<file path="src/rtl/uart_loopback_pkg.sv">
// Shared types for the UART loopback FIFO.
// Tx FSM encoding and runtime mode codes.
package uart_loopback_pkg;

  typedef enum logic [1:0] {
    IDLE  = 2'd0,
    PRIME = 2'd1,
    VALID = 2'd2
  } tx_state_e;

  localparam logic [1:0] MODE_PASS = 2'b00;
  localparam logic [1:0] MODE_INV  = 2'b01;
  localparam logic [1:0] MODE_HOLD = 2'b10;

endpackage

</file>
<file path="src/rtl/sync_fifo.sv">
// Synchronous FIFO with registered read data,
// occupancy count and single-cycle flush.
module sync_fifo #(
  parameter  int DATA_W = 8,
  parameter  int DEPTH  = 16,
  localparam int CNT_W  = $clog2(DEPTH) + 1,
  localparam int AW     = $clog2(DEPTH)
) (
  input  logic              i_clk,
  input  logic              i_rst_n,
  input  logic              i_wr,
  input  logic [DATA_W-1:0] i_wdata,
  input  logic              i_rd,
  input  logic              i_flush,
  output logic [DATA_W-1:0] o_rdata,
  output logic [CNT_W-1:0]  o_count,
  output logic              o_full,
  output logic              o_empty
);

  logic [DATA_W-1:0] mem_q [DEPTH];
  logic [DATA_W-1:0] rdata_q;
  logic [AW-1:0]     wptr_q, wptr_d;
  logic [AW-1:0]     rptr_q, rptr_d;
  logic [CNT_W-1:0]  cnt_q, cnt_d;
  logic              wr_en, rd_en;

  assign o_full  = (cnt_q == CNT_W'(DEPTH));
  assign o_empty = (cnt_q == '0);
  assign o_count = cnt_q;
  assign o_rdata = rdata_q;

  assign wr_en = i_wr & ~o_full & ~i_flush;
  assign rd_en = i_rd & ~o_empty;

  always_comb begin
    wptr_d = wptr_q;
    rptr_d = rptr_q;
    cnt_d  = cnt_q;
    if (i_flush) begin
      wptr_d = '0;
      rptr_d = '0;
      cnt_d  = '0;
    end else begin
      if (wr_en) wptr_d = wptr_q + 1'b1;
      if (rd_en) rptr_d = rptr_q + 1'b1;
      case ({wr_en, rd_en})
        2'b10:   cnt_d = cnt_q + 1'b1;
        2'b01:   cnt_d = cnt_q - 1'b1;
        default: cnt_d = cnt_q;
      endcase
    end
  end

  always_ff @(posedge i_clk) begin
    if (wr_en) mem_q[wptr_q] <= i_wdata;
  end

  // Read data is captured even under flush so an in-flight pop completes.
  always_ff @(posedge i_clk or negedge i_rst_n) begin
    if (!i_rst_n) begin
      wptr_q  <= '0;
      rptr_q  <= '0;
      cnt_q   <= '0;
      rdata_q <= '0;
    end else begin
      wptr_q <= wptr_d;
      rptr_q <= rptr_d;
      cnt_q  <= cnt_d;
      if (rd_en) rdata_q <= mem_q[rptr_q];
    end
  end

endmodule

</file>
<file path="src/rtl/uart_loopback_fifo.sv">
// UART rx->tx loopback through a FIFO with pass,
// invert and hold modes, flush and overflow status.
module uart_loopback_fifo
  import uart_loopback_pkg::*;
#(
  parameter  int DATA_W = 8,
  parameter  int DEPTH  = 16,
  localparam int CNT_W  = $clog2(DEPTH) + 1
) (
  input  logic              i_clk,
  input  logic              i_rst_n,
  input  logic              i_rx_byte_rdy,
  input  logic [DATA_W-1:0] i_rx_byte,
  output logic              o_tx_byte_rdy,
  output logic [DATA_W-1:0] o_tx_byte,
  input  logic              i_tx_ready,
  input  logic [1:0]        i_mode,
  input  logic              i_flush,
  input  logic              i_ovf_clr,
  output logic [CNT_W-1:0]  o_count,
  output logic              o_full,
  output logic              o_empty,
  output logic              o_overflow
);

  tx_state_e         state_q, state_d;
  logic [DATA_W-1:0] tx_q, tx_d;
  logic [DATA_W-1:0] rdata;
  logic              rdy_q;
  logic              ovf_q, ovf_d;
  logic              wr_req, rd, hold;

  assign wr_req = i_rx_byte_rdy & ~rdy_q;
  assign hold   = (i_mode == MODE_HOLD);

  sync_fifo #(
    .DATA_W (DATA_W),
    .DEPTH  (DEPTH)
  ) u_fifo (
    .i_clk   (i_clk),
    .i_rst_n (i_rst_n),
    .i_wr    (wr_req),
    .i_wdata (i_rx_byte),
    .i_rd    (rd),
    .i_flush (i_flush),
    .o_rdata (rdata),
    .o_count (o_count),
    .o_full  (o_full),
    .o_empty (o_empty)
  );

  // Overflow set takes priority over a same-cycle clear.
  always_comb begin
    ovf_d = ovf_q;
    if (wr_req & o_full & ~i_flush) ovf_d = 1'b1;
    else if (i_ovf_clr)             ovf_d = 1'b0;
  end

  always_comb begin
    state_d = state_q;
    tx_d    = tx_q;
    rd      = 1'b0;
    case (state_q)
      IDLE: begin
        if (!o_empty && !hold) begin
          rd      = 1'b1;
          state_d = PRIME;
        end
      end
      PRIME: begin
        tx_d    = (i_mode == MODE_INV) ? ~rdata : rdata;
        state_d = VALID;
      end
      VALID: begin
        if (i_tx_ready) begin
          if (!o_empty && !hold) begin
            rd      = 1'b1;
            state_d = PRIME;
          end else begin
            state_d = IDLE;
          end
        end
      end
      default: state_d = IDLE;
    endcase
  end

  always_ff @(posedge i_clk or negedge i_rst_n) begin
    if (!i_rst_n) begin
      state_q <= IDLE;
      tx_q    <= '0;
      rdy_q   <= 1'b0;
      ovf_q   <= 1'b0;
    end else begin
      state_q <= state_d;
      tx_q    <= tx_d;
      rdy_q   <= i_rx_byte_rdy;
      ovf_q   <= ovf_d;
    end
  end

  assign o_tx_byte_rdy = (state_q == VALID);
  assign o_tx_byte     = tx_q;
  assign o_overflow    = ovf_q;

endmodule

</file>
<file path="config.mk">
export PLATFORM = asap7
export DESIGN_NAME = uart_loopback_fifo
export DESIGN_NICKNAME = d
export VERILOG_FILES = /design/src/rtl/uart_loopback_pkg.sv /design/src/rtl/sync_fifo.sv /design/src/rtl/uart_loopback_fifo.sv
export SDC_FILE = /design/constraint.sdc
export NUM_CORES = 1
export LEC_CHECK = 0
export BUFFER_PORTS_ARGS = -buffer_cell BUFx3_ASAP7_75t_R
export CORE_ASPECT_RATIO = 1.75
export CORE_MARGIN = 1.5
export CORE_UTILIZATION = 40
export CORNER = BC
export DETAILED_ROUTE_END_ITERATION = 12
export GPL_TIMING_DRIVEN = 0
export SYNTH_ARGS = -nofsm -noshare
export SYNTH_HDL_FRONTEND = slang
export SYNTH_SLANG_ARGS = --single-unit
</file>
<file path="constraint.sdc">
# times in ps, capacitances in fF
create_clock -name i_clk -period 370 [get_ports i_clk]
set_input_delay 74 -clock i_clk [delete_from_list [all_inputs] [get_ports i_clk]]
set_output_delay 74 -clock i_clk [all_outputs]
set_load 2 [all_outputs]
</file>
**After elaboration in Yosys (flattened, before gate mapping)**

Memories as Yosys holds them, arrays and structs flattened. A register that Yosys moved wholly into a read port is not among the register bits.
Index checks and enable logic that the tools add are counted.

- Bitwise gates (word level): 11
- Add/sub/neg operators: 4
- Reduce and logical (&&, ||, !) cells: 11
- Multiplexer cells: 18
- Eq/ne operators: 9

Operators by type and width:

| operator | count |
|---|---|
| 2-to-1 mux 4 bit | 4 |
| case mux 5 bit (2 select lines) | 1 |
| adder 4 x 1 -> 4 bit (second input constant) | 2 |
| 2-to-1 mux 8 bit | 1 |
| NOT 8 bit | 1 |
| 2-to-1 mux 1 bit | 7 |
| bitwise AND 1 bit | 6 |
| equality test 2 x 1 -> 1 bit (second input constant) | 3 |
| equality test 2 bit (second input constant) | 3 |
| case mux 2 bit (3 select lines) | 1 |
| nonzero test 2 bit | 3 |
| adder 5 x 1 -> 5 bit (second input constant) | 1 |
| equality test 5 bit (second input constant) | 1 |
| logical NOT 5 bit | 1 |
| 2-to-1 mux 5 bit | 1 |
| subtractor 5 x 1 -> 5 bit (second input constant) | 1 |
| 2-to-1 mux 2 bit | 2 |
| NOT 1 bit | 4 |
| logical NOT 1 bit | 3 |
| nonzero test 3 bit | 1 |
| logical NOT 2 bit | 1 |
| inequality test 2 x 1 -> 1 bit (second input constant) | 1 |
| inequality test 2 bit (second input constant) | 1 |
| case mux 1 bit (2 select lines) | 1 |
| 2 further kinds | 2 |

- RAM bits: 128
- Bits in registers: 25
- Memories: 1
- Output and inout bits: 17

Memory list:

| memory | depth | width | read ports | clocked after Yosys merged registers in | write ports | RTL line | source |
|---|---|---|---|---|---|---|---|
| u_fifo.mem_q | 16 | 8 | 1 | 1 | 1 | sync_fifo.sv:21 | `logic [DATA_W-1:0] mem_q [DEPTH];` |

**Logic depth before layout (Yosys ltp)**

Gate-level depths: netlist (run 1).

- Depth in word-level cells: 10
- Gate-level depth with buffers: 10
- Mapped depth without buffers: 10

**Cells and area by module**

From an unflattened synthesis (run 1), not the netlist that was laid out.

- Cell total of the unflattened synthesis: 871
- Area total of the unflattened synthesis: 119.060 um^2

Modules (own cells, without submodules):

| module | cells an instance | times used | area an instance (um^2) | sequential area each (um^2) |
|---|---|---|---|---|
| sync_fifo | 790 | 1 | 107.950 | 45.285 |
| uart_loopback_fifo | 81 | 1 | 11.110 | 4.549 |

**Least setup slack after synthesis (run 1)**

OpenSTA, ideal clock, no wires.

- Path type: input -> register
- Start point: input port i_tx_ready
- End point: register u_fifo.cnt_q[3], in the netlist u_fifo.o_count[3]
- Path slack: 75.2 ps
- Arrival: 279.9 ps
- Library setup time: 14.9 ps
- Stages: 10
- Path buffers: 0
- Cell sequence: OAI21x1 -> AO221x2 -> AO21x1 -> FAx1 -> INVx1 -> FAx1 -> INVx1 -> OR4x1 -> OAI21x1 -> AO221x1

- Cells in the longest elaborated chain, start to end: 6

RTL lines:

| what | RTL line | source |
|---|---|---|
| start, declared | uart_loopback_fifo.sv:16 | `input logic i_tx_ready,` |
| 2-to-1 mux 1 bit (*) | uart_loopback_fifo.sv:75 | `if (i_tx_ready) begin` |
| case mux 1 bit (2 select lines) (*) | uart_loopback_fifo.sv:63 | `case (state_q)` |
| bitwise AND 1 bit (*) | sync_fifo.sv:34 | `assign rd_en = i_rd & ~o_empty;` |
| equality test 2 x 1 -> 1 bit / equality test 2 bit (equally long branches) | sync_fifo.sv:47 | `case ({wr_en, rd_en})` |
| case mux 5 bit (2 select lines) | sync_fifo.sv:47 |  |
| 2-to-1 mux 5 bit | sync_fifo.sv:40 | `if (i_flush) begin` |
| end signal, assigned | sync_fifo.sv:69 | `cnt_q <= cnt_d;` |
| end, declared | sync_fifo.sv:25 | `logic [CNT_W-1:0] cnt_q, cnt_d;` |

Every way passes the cells marked *; elsewhere a longest branch is shown, timed or not.
A chain may end at the register's enable or synchronous reset.

**Worst setup path in the final report (run 1)**

- Start point: register u_fifo.cnt_q[2], in the netlist u_fifo.o_count[2]
- End point: register u_fifo.cnt_q[3], in the netlist u_fifo.o_count[3]

- Cells in the longest elaborated chain, start to end: 10

RTL lines:

| what | RTL line | source |
|---|---|---|
| logical NOT 5 bit | sync_fifo.sv:29 | `assign o_empty = (cnt_q == '0);` |
| logical NOT 1 bit | uart_loopback_fifo.sv:65, uart_loopback_fifo.sv:76 |  |
| logical AND 1 bit | uart_loopback_fifo.sv:65, uart_loopback_fifo.sv:76 |  |
| 2-to-1 mux 1 bit | uart_loopback_fifo.sv:65, uart_loopback_fifo.sv:76 |  |
| 2-to-1 mux 1 bit | uart_loopback_fifo.sv:75 |  |
| case mux 1 bit (2 select lines) | uart_loopback_fifo.sv:63 |  |
| bitwise AND 1 bit | sync_fifo.sv:34 |  |
| equality test 2 x 1 -> 1 bit / equality test 2 bit (equally long branches) | sync_fifo.sv:47 |  |
| case mux 5 bit (2 select lines) | sync_fifo.sv:47 |  |
| 2-to-1 mux 5 bit | sync_fifo.sv:40 |  |

Parallel ways exist; a longest one is shown, timed or not.

==> metrics.md, run 1 <==
| Metric | Value |
|---|---|
| Top-Level Pins | `33` |
| Post-route minimum period | `314.4 ps` |
| Hold Violations, Final | `0` |
| Vias per Instance | `around 6.9` |
| YS warnings | `1` |
| Maximum fanout along the worst path | `7` |
| Die H | `25.46 um` |
| Post-DRT Antenna Nets | `0` |
| RSZ-0062 raised after global routing | `false` |
| Cell accounting for the most synthesized area | `DFFHQNx1` |
| M3 wire length | `1.508 mm` |
| Lkg Pwr | `between 90 and 100 nW` |
| Finished Layout Cells | `around 1100` |
| Distinct cells, synth | `38` |
| Post-route setup TNS | `0 ps` |
| Post-CTS Hold Fix Bufs | `0` |
| DIE WIDTH | `~16 um` |
| Post-CTS Setup Inserts | `0` |
| Fin nets | `around 970` |
| DRC violations left | `0` |
| Register area | `49.83 um2` |
| Setup Skew | `around 6.4 ps` |
| Post-synthesis cell count | `865` |
| Hold crit path type | `primary input to flip-flop` |
| CTS buffer count | `17` |
| Clock Latency Late Sink | `between 60 and 70 ps` |
| Startpoint Class | `flip-flop` |
| Area occupied by multi-input gates | `about 53 um2` |
| VDD IR max | `4.895 mV` |
| Clk pin slew, worst setup/hold paths | `approximately 10 ps` |
| Die Area | `between 400 and 500 um2` |
| Core ar. | `283.3 um2` |
| Commonest non-fill, non-tap cell in the layout | `NAND2x1` |
| Row count | `just over 80` |
| Count of pins over their slew limit | `0` |
| Initial Utilization | `40.70%` |
| Clock sink count | `161` |
| Post-cts sizing count | `0` |
| Starting DRC count in detailed routing | `194` |
| Clock Tree Buf Depth | `2` |
| Drt first pass iters | `4` |
| Port bufs | `32` |
| Power Density | `around 17000 nW/um2` |
| Slew @ Worst Pin | `83.06 ps` |
| Filler cells | `approximately 1500` |
| Clk root buf | `BUFx8` |
| Final hold slack | `between 15 and 20 ps` |
| #FFs+latches synth | `161` |
| CP Class | `flip-flop to flip-flop` |
| Routability cong. | `approximately 0.58` |
| Final setup viols | `0` |
| DRT M2 WL | `981 um` |
| Syn Area/Cell | `0.1333 um2` |
| First-pass GRT wire length | `4.014 mm` |
| DP HPWL | `1.994 mm` |
| Total GRT Usage | `8.202%` |
| Placed Instances | `~1100` |
| CTS tree | `done` |
| Most frequent cells in the layout | `NAND2x1 (192), OA21x2 (131), DFFHQNx1 (128), INVx1 (98), OA211x2 (66)` |
| Fmax | `3.180 GHz` |
| Vias after detailed routing | `approximately 7800` |
| Worst rel slew slack | `between 70% and 80%` |
| H-Tree Depth | `4` |
| Wire per inst | `2.376 um` |
| Max_cap viols | `0` |
| P&R area growth vs syn | `14.11%` |
| Status | `finished, final reports clean` |
| Layout cell share with drive strength beyond 1 | `38.81%` |
| Vias in the first global route | `6932` |
| Synth top area share | `32.36%` |
| Cell Area, Synth | `115.3 um2` |
| Total grt overflow | `0` |
| Sequential area share after synthesis | `43.21%` |
| Routed wl M4 | `139 um` |
| Largest net degree at the start of global routing | `34` |
| Crit. End Element | `flip-flop` |
| Final period util | `84.98%` |
| WL final | `between 2 and 3 mm` |
| Critical path arrival | `362 ps` |
| Ant. Diodes | `0` |
| Area contributors post-synth | `DFFHQNx1 (32%), NAND2x1 (15%), OA21x2 (12%), DFFASRHQNx1 (11%), OA211x2 (6.7%)` |
| Worst endpoint required time | `417 ps` |
[metrics by stage]
step	power, mW	setup slack [ps]	cell area (um2)	util (%)
2_1_floorplan	1.300	75.22	116.7	-
3_3_place_gp	1.425	50.95	124.3	43.87
3_5_place_dp	1.426	50.34	124.3	43.87
4_1_cts	2.233	57.87	131.6	46.44
5_1_grt	2.281	43.78	131.6	46.44
6_report	2.224	55.58	131.6	46.44
[final timing paths]
check,slack [ps],cells after the start,start,end
max,56,10,u_fifo.o_count[2],u_fifo.o_count[3]
min,16,1,i_rx_byte_rdy,rdy_q
max reg2reg,56,10,u_fifo.o_count[2],u_fifo.o_count[3]
min in group asynchronous,18,1,i_rst_n,o_tx_byte[5]
min reg2reg,39,1,o_overflow,o_overflow
max in group asynchronous,323,1,i_rst_n,u_fifo.wptr_q[2]
[cells in the mapped netlist]
| library cell | n |
|---|---|
| BUFx4f | 2 |
| FAx1 | 2 |
| XNOR2x2 | 8 |
| AND3x1 | 11 |
| OR5x1 | 12 |
| INVx6 | 1 |
| OAI22x1 | 3 |
| OR4x1 | 6 |
| BUFx6f | 11 |
| AND4x1 | 2 |
| NAND3x1 | 1 |
| OR3x1 | 14 |
| OA33x2 | 16 |
| OR2x2 | 3 |
| AO221x1 | 1 |
| AOI21x1 | 1 |
| TIEHIx1 | 1 |
| OA211x2 | 66 |
| DFFASRHQNx1 | 33 |
| XOR2x2 | 1 |
| OA21x2 | 131 |
| AND2x2 | 4 |
| OAI21x1 | 3 |
| NAND2x1 | 192 |
| AND5x1 | 1 |
| INVx5 | 1 |
| NOR2x1 | 19 |
| INVx2 | 1 |
| DFFHQNx1 | 128 |
| AO21x1 | 28 |
| NAND2x2 | 1 |
| AO221x2 | 1 |
| INVx1 | 98 |
| AND4x2 | 2 |
| BUFx12f | 7 |
| BUFx3 | 16 |
| BUFx2 | 36 |
| NOR2x2 | 1 |
[cells by family (layout without fill, tap and decap cells)]
kind of cell	after synthesis	count (layout)	share of synthesized area [%]
and+or+nand+nor	269	269	21.05
DFF	161	161	43.21
buffers and inverters	173	237	10.63
xor gates and xnor gates	9	9	1.252
AOI/OAI and AO/OA	250	250	23.46
other	1	33	0.03793
adders and majority gates	2	2	0.3540
[sequential cells by signal (all words and copies together), names as in the netlist]
name / cells
u_fifo.rptr_q: 4
u_fifo.wptr_q: 4
o_overflow: 1
rdy_q: 1
u_fifo.o_count: 5
u_fifo.mem_q: 128
o_tx_byte: 8
state_q: 2
u_fifo.o_rdata: 8
[area by class of cell]
cell class | count | area share (%)
well taps | 164 | 3.634
plain buffers | 72 | 5.850
flip-flops and latches | 161 | 37.87
tie cells | 33 | 1.097
clock buffers | 26 | 5.163
repair buffers | 32 | 2.127
clock inverters | 6 | 0.3767
inverters | 101 | 3.468
multi-input cells | 530 | 40.42
[report_power, final]
group          total, mW  switching (mW)  internal [mW]
Clock              0.816           0.291          0.525
Combinational      0.597           0.315          0.282
Sequential         0.811          0.0526          0.758
[per-layer routing]
layer	global-route usage (%)	vias to the layer above	part of all wire, %
M3	18.90	292	56
M5	1.709	0	1.6
M4	2.197	39	5.2
M1	-	3017	-
M7	0	-	0
M6	0	0	0
M2	16.51	4407	37
[critical path: stages, from the launching register on]
cell and delay (ps):
DFFASRHQNx1 59, AND4x2 26, AO221x2 34, AO21x1 33, FAx1 27, INVx1 17
FAx1 26, INVx1 18, OR4x1 29, OAI21x1 6, AO221x1 23
No activity file was read; power rests on OpenSTA's default activity.
==> inputs of run 2 (changes only) <==
- ABC_AREA: unset -> 1
- clock period: 370 -> 320 ps (I/O delays scaled with it)
==> run 2 against run 1 <==
Synthesized cell count fell by 4.6%; clock power rose by 19%; wire length fell by 0.60%; total power rose by 29%.
==> metrics.md, run 2 <==
| Metric | Value |
|---|---|
| Vias in the first global route | `6948 (was 6932)` |
| GR Layer Usage M3 | `19.54% (was 18.90%)` |
| P&R area growth vs syn | `14.54% (was 14.11%)` |
| CP Class | `flip-flop to flip-flop (unchanged)` |
| Count of pins over their slew limit | `0 (unchanged)` |
| Syn Area/Cell | `0.1379 um2 (was 0.1333 um2)` |
| Setup Skew | `6.758 ps (was 6.376 ps)` |
| DP HPWL | `1.963 mm (was 1.994 mm)` |
| Top Usage Layer GRT | `M3 (unchanged)` |
| Die Area | `398.7 um2 (was 403.2 um2)` |
| Critical path arrival | `346 ps (was 362 ps)` |
| Largest net degree at the start of global routing | `34 (unchanged)` |
| Top_reg_cell synth | `DFFHQNx1 (unchanged)` |
| Register with the most flip-flops | `u_fifo.mem_q (unchanged)` |
| Port bufs | `31 (was 32)` |
| Final period util | `94.56% (was 84.98%)` |
| Worst reg2reg path startpoint | `u_fifo.o_count[0] (was u_fifo.o_count[2])` |
| Row count | `82 (unchanged)` |
| Max FFs per register | `128 (unchanged)` |
| Lkg Pwr | `86.81 nW (was 93.01 nW)` |
| Wire per inst | `2.447 um (was 2.376 um)` |
| Clk root buf | `BUFx8 (unchanged)` |
| Count leader, synth | `NAND2x1 (unchanged)` |
| CTS buffer count | `17 (unchanged)` |
| Worst rel slew slack | `70.94% (was 74.04%)` |
| Drt first pass iters | `3 (was 4)` |
| Commonest non-fill, non-tap cell in the layout | `NAND2x1 (unchanged)` |
| Vias per Instance | `6.905 (was 6.893)` |
| Synth top area share | `32.80% (was 32.36%)` |
| Area contributors post-synth | `DFFHQNx1 (33%), NAND2x1 (11%), DFFASRHQNx1 (11%), OA21x2 (11%), AO21x1 (8.6%) (was DFFHQNx1 (32%), NAND2x1 (15%), OA21x2 (12%), DFFASRHQNx1 (11%), OA211x2 (6.7%))` |
| WL final | `2.657 mm (was 2.673 mm)` |
| Startpoint Class | `flip-flop (unchanged)` |
| H-Tree Depth | `4 (unchanged)` |
| Slew @ Worst Pin | `93.00 ps (was 83.06 ps)` |
| Most frequent cells in the layout | `NAND2x1 (145), DFFHQNx1 (128), OA21x2 (121), AO21x1 (112), BUFx2 (42) (was NAND2x1 (192), OA21x2 (131), DFFHQNx1 (128), INVx1 (98), OA211x2 (66))` |
| YS warnings | `1 (unchanged)` |
| Clock Latency Late Sink | `63 ps (was 62 ps)` |
| Worst endpoint required time | `364 ps (was 417 ps)` |
| Post-synthesis cell count | `825 (was 865)` |
| Clock Tree Buf Depth | `2 (unchanged)` |
| M4 usage | `1.743% (was 2.197%)` |
| Initial Utilization | `40.50% (was 40.70%)` |
| Cell Area, Synth | `113.8 um2 (was 115.3 um2)` |
| Post-route minimum period | `302.6 ps (was 314.4 ps)` |
| First-pass GRT wire length | `3.980 mm (was 4.014 mm)` |
| DIE WIDTH | `15.75 um (was 15.84 um)` |
| VDD IR max | `5.929 mV (was 4.895 mV)` |
| Total grt overflow | `0 (unchanged)` |
| Hold crit path type | `primary input to asynchronous set/reset pin (was primary input to flip-flop)` |
| Routability cong. | `0.5713 (was 0.5751)` |
| Distinct cells, synth | `31 (was 38)` |
| #FFs+latches synth | `161 (unchanged)` |
| Finished Layout Cells | `1086 (was 1125)` |
| Starting DRC count in detailed routing | `84 (was 194)` |
| Maximum fanout along the worst path | `8 (was 7)` |
| CTS tree | `done (unchanged)` |
| DRC violations left | `0 (unchanged)` |
| Crit. End Element | `flip-flop (unchanged)` |
| Power Density | `22060 nW/um2 (was 16900 nW/um2)` |
| Clk pin slew, worst setup/hold paths | `10 ps (about the same)` |
| Post-DRT Antenna Nets | `0 (unchanged)` |
| Total GRT Usage | `8.259% (was 8.202%)` |
| Max_cap viols | `0 (unchanged)` |
| Asr flop ratio synth | `20.50% (unchanged)` |
| Placed Instances | `1052 (was 1093)` |
| M2 Use GR | `15.98% (was 16.51%)` |
| Ant. Diodes | `0 (unchanged)` |
| Die H | `25.31 um (was 25.46 um)` |
| RSZ-0062 raised after global routing | `false (unchanged)` |
| Sequential area share after synthesis | `43.79% (was 43.21%)` |
| Cell accounting for the most synthesized area | `DFFHQNx1 (unchanged)` |
| Crit path launch | `u_fifo.o_count[0] (was u_fifo.o_count[2])` |
| Top-Level Pins | `33 (unchanged)` |
| Hold Violations, Final | `0 (unchanged)` |
| Post-route setup TNS | `0 ps (unchanged)` |
| Synth top cells by count | `NAND2x1 (145), DFFHQNx1 (128), OA21x2 (121) (was NAND2x1 (192), OA21x2 (131), DFFHQNx1 (128))` |
| Fmax | `3.305 GHz (was 3.180 GHz)` |
| Status | `finished, final reports clean (unchanged)` |
| Post-cts sizing count | `0 (unchanged)` |
| Final setup viols | `0 (unchanged)` |
| Layout cell share with drive strength beyond 1 | `34.16% (was 38.81%)` |
| Core ar. | `281.0 um2 (was 283.3 um2)` |
| Fin nets | `927 (was 966)` |
| Vias after detailed routing | `7499 (was 7755)` |
| Post-CTS Hold Fix Bufs | `0 (unchanged)` |
| Clock sink count | `161 (unchanged)` |
run 2: path summary, 6_finish.rpt:
check	endpoint	slack [ps]	cells past startpoint
worst max-delay path	u_fifo.o_count[4]	17	12
worst min-delay path	u_fifo.o_count[0]	4	1
worst max register to register	u_fifo.o_count[4]	17	12
worst min register to register	u_fifo.o_rdata[3]	43	1
max in group asynchronous	o_tx_byte[0]	281	1
min in group i_clk	rdy_q	5	1
run 2: area by class of cell:
cell class / count / area [um2]
Inverter: 39 / 1.823
Clock buffer: 30 / 7.348
Sequential cell: 161 / 49.83
Multi-Input combinational cell: 569 / 56.98
Tap cell: 164 / 4.782
Buffer: 55 / 5.118
Clock inverter: 2 / 0.1312
Timing Repair Buffer: 33 / 2.887
Fill cell: 1476 / 150.6
Tie cell: 33 / 1.443
run 2: cell families (layout without fill, tap and decap cells):
group | Yosys count | after routing | share of synthesized area (%)
AO/OA/AOI/OAI | 320 | 320 | 28.92
XOR/XNOR | 10 | 10 | 1.409
adder cells (fa/ha/maj) | 2 | 2 | 0.3587
buffers and inverters | 94 | 159 | 6.099
flip-flops | 161 | 161 | 43.79
other | 1 | 33 | 0.03844
AND/OR/NAND/NOR | 237 | 237 | 19.39
run 2: repair_timing:
item                       in CTS  in global routing
setup buffers                   0                  2
hold endpoints to repair        0                  0
setup endpoints to repair       0                  1
run 2: metrics by stage:
stage | hold WS, ps | total power [mW] | worst slack [ps] | util (%) | cell area (um2)
6_report | 4.032 | 2.876 | 17.40 | 46.39 | 130.3
5_1_grt | 1.680 | 2.949 | 4.349 | 46.39 | 130.3
4_1_cts | 3.030 | 2.880 | 9.355 | 46.33 | 130.2
3_5_place_dp | 42.59 | 1.920 | 14.62 | 43.67 | 122.7
3_3_place_gp | 42.06 | 1.918 | 17.10 | 43.67 | 122.7
2_1_floorplan | 40.50 | 1.726 | 36.77 | - | 115.2
run 2: worst max-delay path, stage by stage, from the launching register on:
cell	delay [ps]
DFFASRHQNx1	52
NAND2x1	25
NOR2x1	15
AOI21x1	30
NOR2x1	30
INVx1	25
FAx1	19
INVx1	22
NOR2x1	12
NAND2x1	12
AOI21x1	12
AND2x2	20
NOR2x1	7
run 2: power by group:
group          switching (mW)  internal (mW)  total [mW]  leakage, nW
clock                   0.328          0.644       0.972         7.26
combinational           0.518          0.422       0.940         59.3
sequential             0.0818          0.882       0.964         20.2
total                   0.927           1.95        2.88         86.8
run 2: layer usage:
metal | wire, um | part of all wire, %
M7 | 0 | 0
M6 | 0 | 0
M5 | 58 | 2.2
M4 | 121 | 4.6
M3 | 1531 | 58
M2 | 946 | 36
==> inputs of run 3 (changes only) <==
- ABC_AREA: 1 -> unset
==> run 3 against run 2 <==
Sequential power shrank 2.8%; die area increased by 1.1%; first-iteration DRC count rose by 89%; critical path depth is 2 lower; clock power is 3.1% lower; total power is 11% lower; combinational power is 26% lower; largest cell class unchanged; largest power group unchanged.
==> metrics.md, run 3 (synthesis gave the netlist of run 1 again) <==
| Metric | Value |
|---|---|
| Reg2reg setup slack | `12 ps (was 17 ps)` |
| Hold crit path type | `primary input to flip-flop (was primary input to asynchronous set/reset pin)` |
| Post-route minimum period | `308.2 ps (was 302.6 ps)` |
| P&R area growth vs syn | `14.34% (was 14.54%)` |
| Hold Violations, Final | `0 (unchanged)` |
| Vias per Instance | `6.892 (was 6.905)` |
| Total grt overflow | `0 (unchanged)` |
| Worst R2R End | `u_fifo.o_count[3] (was u_fifo.o_count[4])` |
| Row count | `82 (unchanged)` |
| Post-CTS Hold Fix Bufs | `0 (unchanged)` |
| Lkg Pwr | `93.41 nW (was 86.81 nW)` |
| DIE WIDTH | `15.84 um (was 15.75 um)` |
| First-pass GRT wire length | `4.014 mm (was 3.980 mm)` |
| Clk root buf | `BUFx8 (unchanged)` |
| Clock Tree Buf Depth | `2 (unchanged)` |
| Clock share of power | `36.6% (was 33.8%)` |
| Filler cells | `1480 (was 1476)` |
| Clock Latency Late Sink | `62 ps (was 63 ps)` |
| CTS tree | `done (unchanged)` |
| Pint | `1.812 mW (was 1.948 mW)` |
| DRC violations left | `0 (unchanged)` |
| Die H | `25.46 um (was 25.31 um)` |
| Placed Instances | `1093 (was 1052)` |
| Final period util | `96.32% (was 94.56%)` |
| Setup Skew | `6.311 ps (was 6.758 ps)` |
| Final setup viols | `0 (unchanged)` |
| Status | `finished, final reports clean (unchanged)` |
| Max FFs per register | `128 (unchanged)` |
| Largest net degree at the start of global routing | `34 (unchanged)` |
| Crit. End Element | `flip-flop (unchanged)` |
| Finished Layout Cells | `1128 (was 1086)` |
| Switch Pwr | `761.2 uW (was 927.3 uW)` |
| Register area | `49.83 um2 (unchanged)` |
| Fin nets | `969 (was 927)` |
| Port bufs | `32 (was 31)` |
| Area occupied by multi-input gates | `53.19 um2 (was 56.98 um2)` |
| Combinational share of power | `27.0% (was 32.7%)` |
| Crit path cell chain | `AND4x2, AO221x2, AO21x1, FAx1, INVx1, FAx1, INVx1, OR4x1, OAI21x1, AO221x1 (was NAND2x1, NOR2x1, AOI21x1, NOR2x1, INVx1, FAx1, INVx1, NOR2x1, NAND2x1, AOI21x1, AND2x2, NOR2x1)` |
| Total GRT Usage | `8.202% (was 8.259%)` |
| DP HPWL | `1.994 mm (was 1.963 mm)` |
| Vias in the first global route | `6932 (was 6948)` |
| Post-cts sizing count | `0 (unchanged)` |
| Top-Level Pins | `33 (unchanged)` |
| Sw Share | `29.58% (was 32.24%)` |
| Clk pin slew, worst setup/hold paths | `10 ps (about the same)` |
| Flop pwr share | `36.4% (was 33.5%)` |
| WL final | `2.667 mm (was 2.657 mm)` |
| Commonest non-fill, non-tap cell in the layout | `NAND2x1 (unchanged)` |
| Layout cell share with drive strength beyond 1 | `39.00% (was 34.16%)` |
| Crit path launch | `u_fifo.o_count[0] (unchanged)` |
| Count of pins over their slew limit | `0 (unchanged)` |
| Vias after detailed routing | `7774 (was 7499)` |
| Startpoint Class | `flip-flop (unchanged)` |
| RSZ-0062 raised after global routing | `false (unchanged)` |
| CP Class | `flip-flop to flip-flop (unchanged)` |
| VDD IR max | `5.659 mV (was 5.929 mV)` |
| Die Area | `403.2 um2 (was 398.7 um2)` |
| Maximum fanout along the worst path | `7 (was 8)` |
| Power Density | `19510 nW/um2 (was 22060 nW/um2)` |
| Slew @ Worst Pin | `82.60 ps (was 93.00 ps)` |
| Post-DRT Antenna Nets | `0 (unchanged)` |
| Wire per inst | `2.364 um (was 2.447 um)` |
| Core ar. | `283.3 um2 (was 281.0 um2)` |
| Worst Setup EP | `u_fifo.o_count[3] (was u_fifo.o_count[4])` |
| Max_cap viols | `0 (unchanged)` |
| Reg2reg path depth | `10 (was 12)` |
| Initial Utilization | `40.70% (was 40.50%)` |
| Fmax | `3.244 GHz (was 3.305 GHz)` |
| Routability cong. | `0.5751 (was 0.5713)` |
| Worst rel slew slack | `74.19% (was 70.94%)` |
| Starting DRC count in detailed routing | `159 (was 84)` |
| Worst reg2reg path startpoint | `u_fifo.o_count[0] (unchanged)` |
| Ant. Diodes | `0 (unchanged)` |
| Critical path's slowest cell | `DFFASRHQNx1 (unchanged)` |
| Worst endpoint required time | `367 ps (was 364 ps)` |
| Post-route setup TNS | `0 ps (unchanged)` |
| Drt first pass iters | `4 (was 3)` |
| H-Tree Depth | `4 (unchanged)` |
| Most frequent cells in the layout | `NAND2x1 (192), OA21x2 (131), DFFHQNx1 (128), INVx1 (98), OA211x2 (66) (was NAND2x1 (145), DFFHQNx1 (128), OA21x2 (121), AO21x1 (112), BUFx2 (42))` |
| Clock sink count | `161 (unchanged)` |
| Max stage delay on crit path | `56 ps (was 52 ps)` |
| Register with the most flip-flops | `u_fifo.mem_q (unchanged)` |
| Critical path arrival | `355 ps (was 346 ps)` |
| CTS buffer count | `17 (unchanged)` |
run 3: power by group through the flow:
stage                     Clock [mW]  Combinational (mW)  Sequential (mW)
after detailed placement           0               0.689            0.960
after global placement             0               0.688            0.960
after floorplan                    0               0.550            0.954
final                          0.942               0.694            0.937
after global routing           0.977               0.724            0.940
after CTS                      0.952               0.691            0.939
run 3: critical path, delay by kind of cell, from the launching register on:
kind / cells / cell delay [ps]
buffers and inverters: 2 / 35
AOI/OAI and AO/OA: 4 / 95
adders and majority gates: 2 / 52
DFF: 1 / 56
and+or+nand+nor: 2 / 53
run 3: final cells by class:
| type | instances | share of cell area [%] |
|---|---|---|
| clock inverters | 6 | 0.3759 |
| tie cells | 33 | 1.095 |
| inverters | 101 | 3.461 |
| repair buffers | 35 | 2.322 |
| flip-flops and latches | 161 | 37.79 |
| well taps | 164 | 3.627 |
| multi-input cells | 530 | 40.34 |
| clock buffers | 26 | 5.153 |
| plain buffers | 72 | 5.838 |
run 3: metal layers:
| metal | track usage (%) | part of all wire [%] | wire length [um] | vias up |
|---|---|---|---|---|
| M1 | - | - | - | 3023 |
| M6 | 0 | 0 | 0 | 0 |
| M2 | 16.51 | 36 | 966 | 4402 |
| M3 | 18.90 | 57 | 1514 | 309 |
| M4 | 2.197 | 5.5 | 146 | 38 |
| M7 | 0 | 0 | 0 | - |
| M5 | 1.709 | 1.4 | 38 | 2 |
run 3: how the worst min path moves through the flow:
stage	slack, ps	startpoint	endpoint	depth (start not counted)
after floorplan	37	o_overflow	o_overflow	1
after global placement	39	o_overflow	o_overflow	1
after detailed placement	40	o_overflow	o_overflow	1
after CTS	2	i_rx_byte_rdy	rdy_q	1
after global routing	2	i_rx_byte_rdy	rdy_q	1
final	6	i_rx_byte_rdy	rdy_q	1
run 3: repair_timing:
action | in CTS | in global routing
endpoints found under the setup margin | 0 | 1
setup buffers | 0 | 3
hold endpoints to repair | 0 | 0
run 3: stage by stage:
step | area (um2) | total power [mW] | util [%] | setup WS (ps) | hold slack [ps]
after floorplan | 116.7 | 1.504 | - | 26.26 | 37.00
after global placement | 124.3 | 1.648 | 43.87 | 9.800 | 38.75
after detailed placement | 124.3 | 1.649 | 43.87 | 9.412 | 39.98
after CTS | 131.6 | 2.582 | 46.44 | 7.869 | 2.466
after global routing | 131.9 | 2.641 | 46.54 | 0.1543 | 1.812
final | 131.9 | 2.573 | 46.54 | 11.78 | 6.115
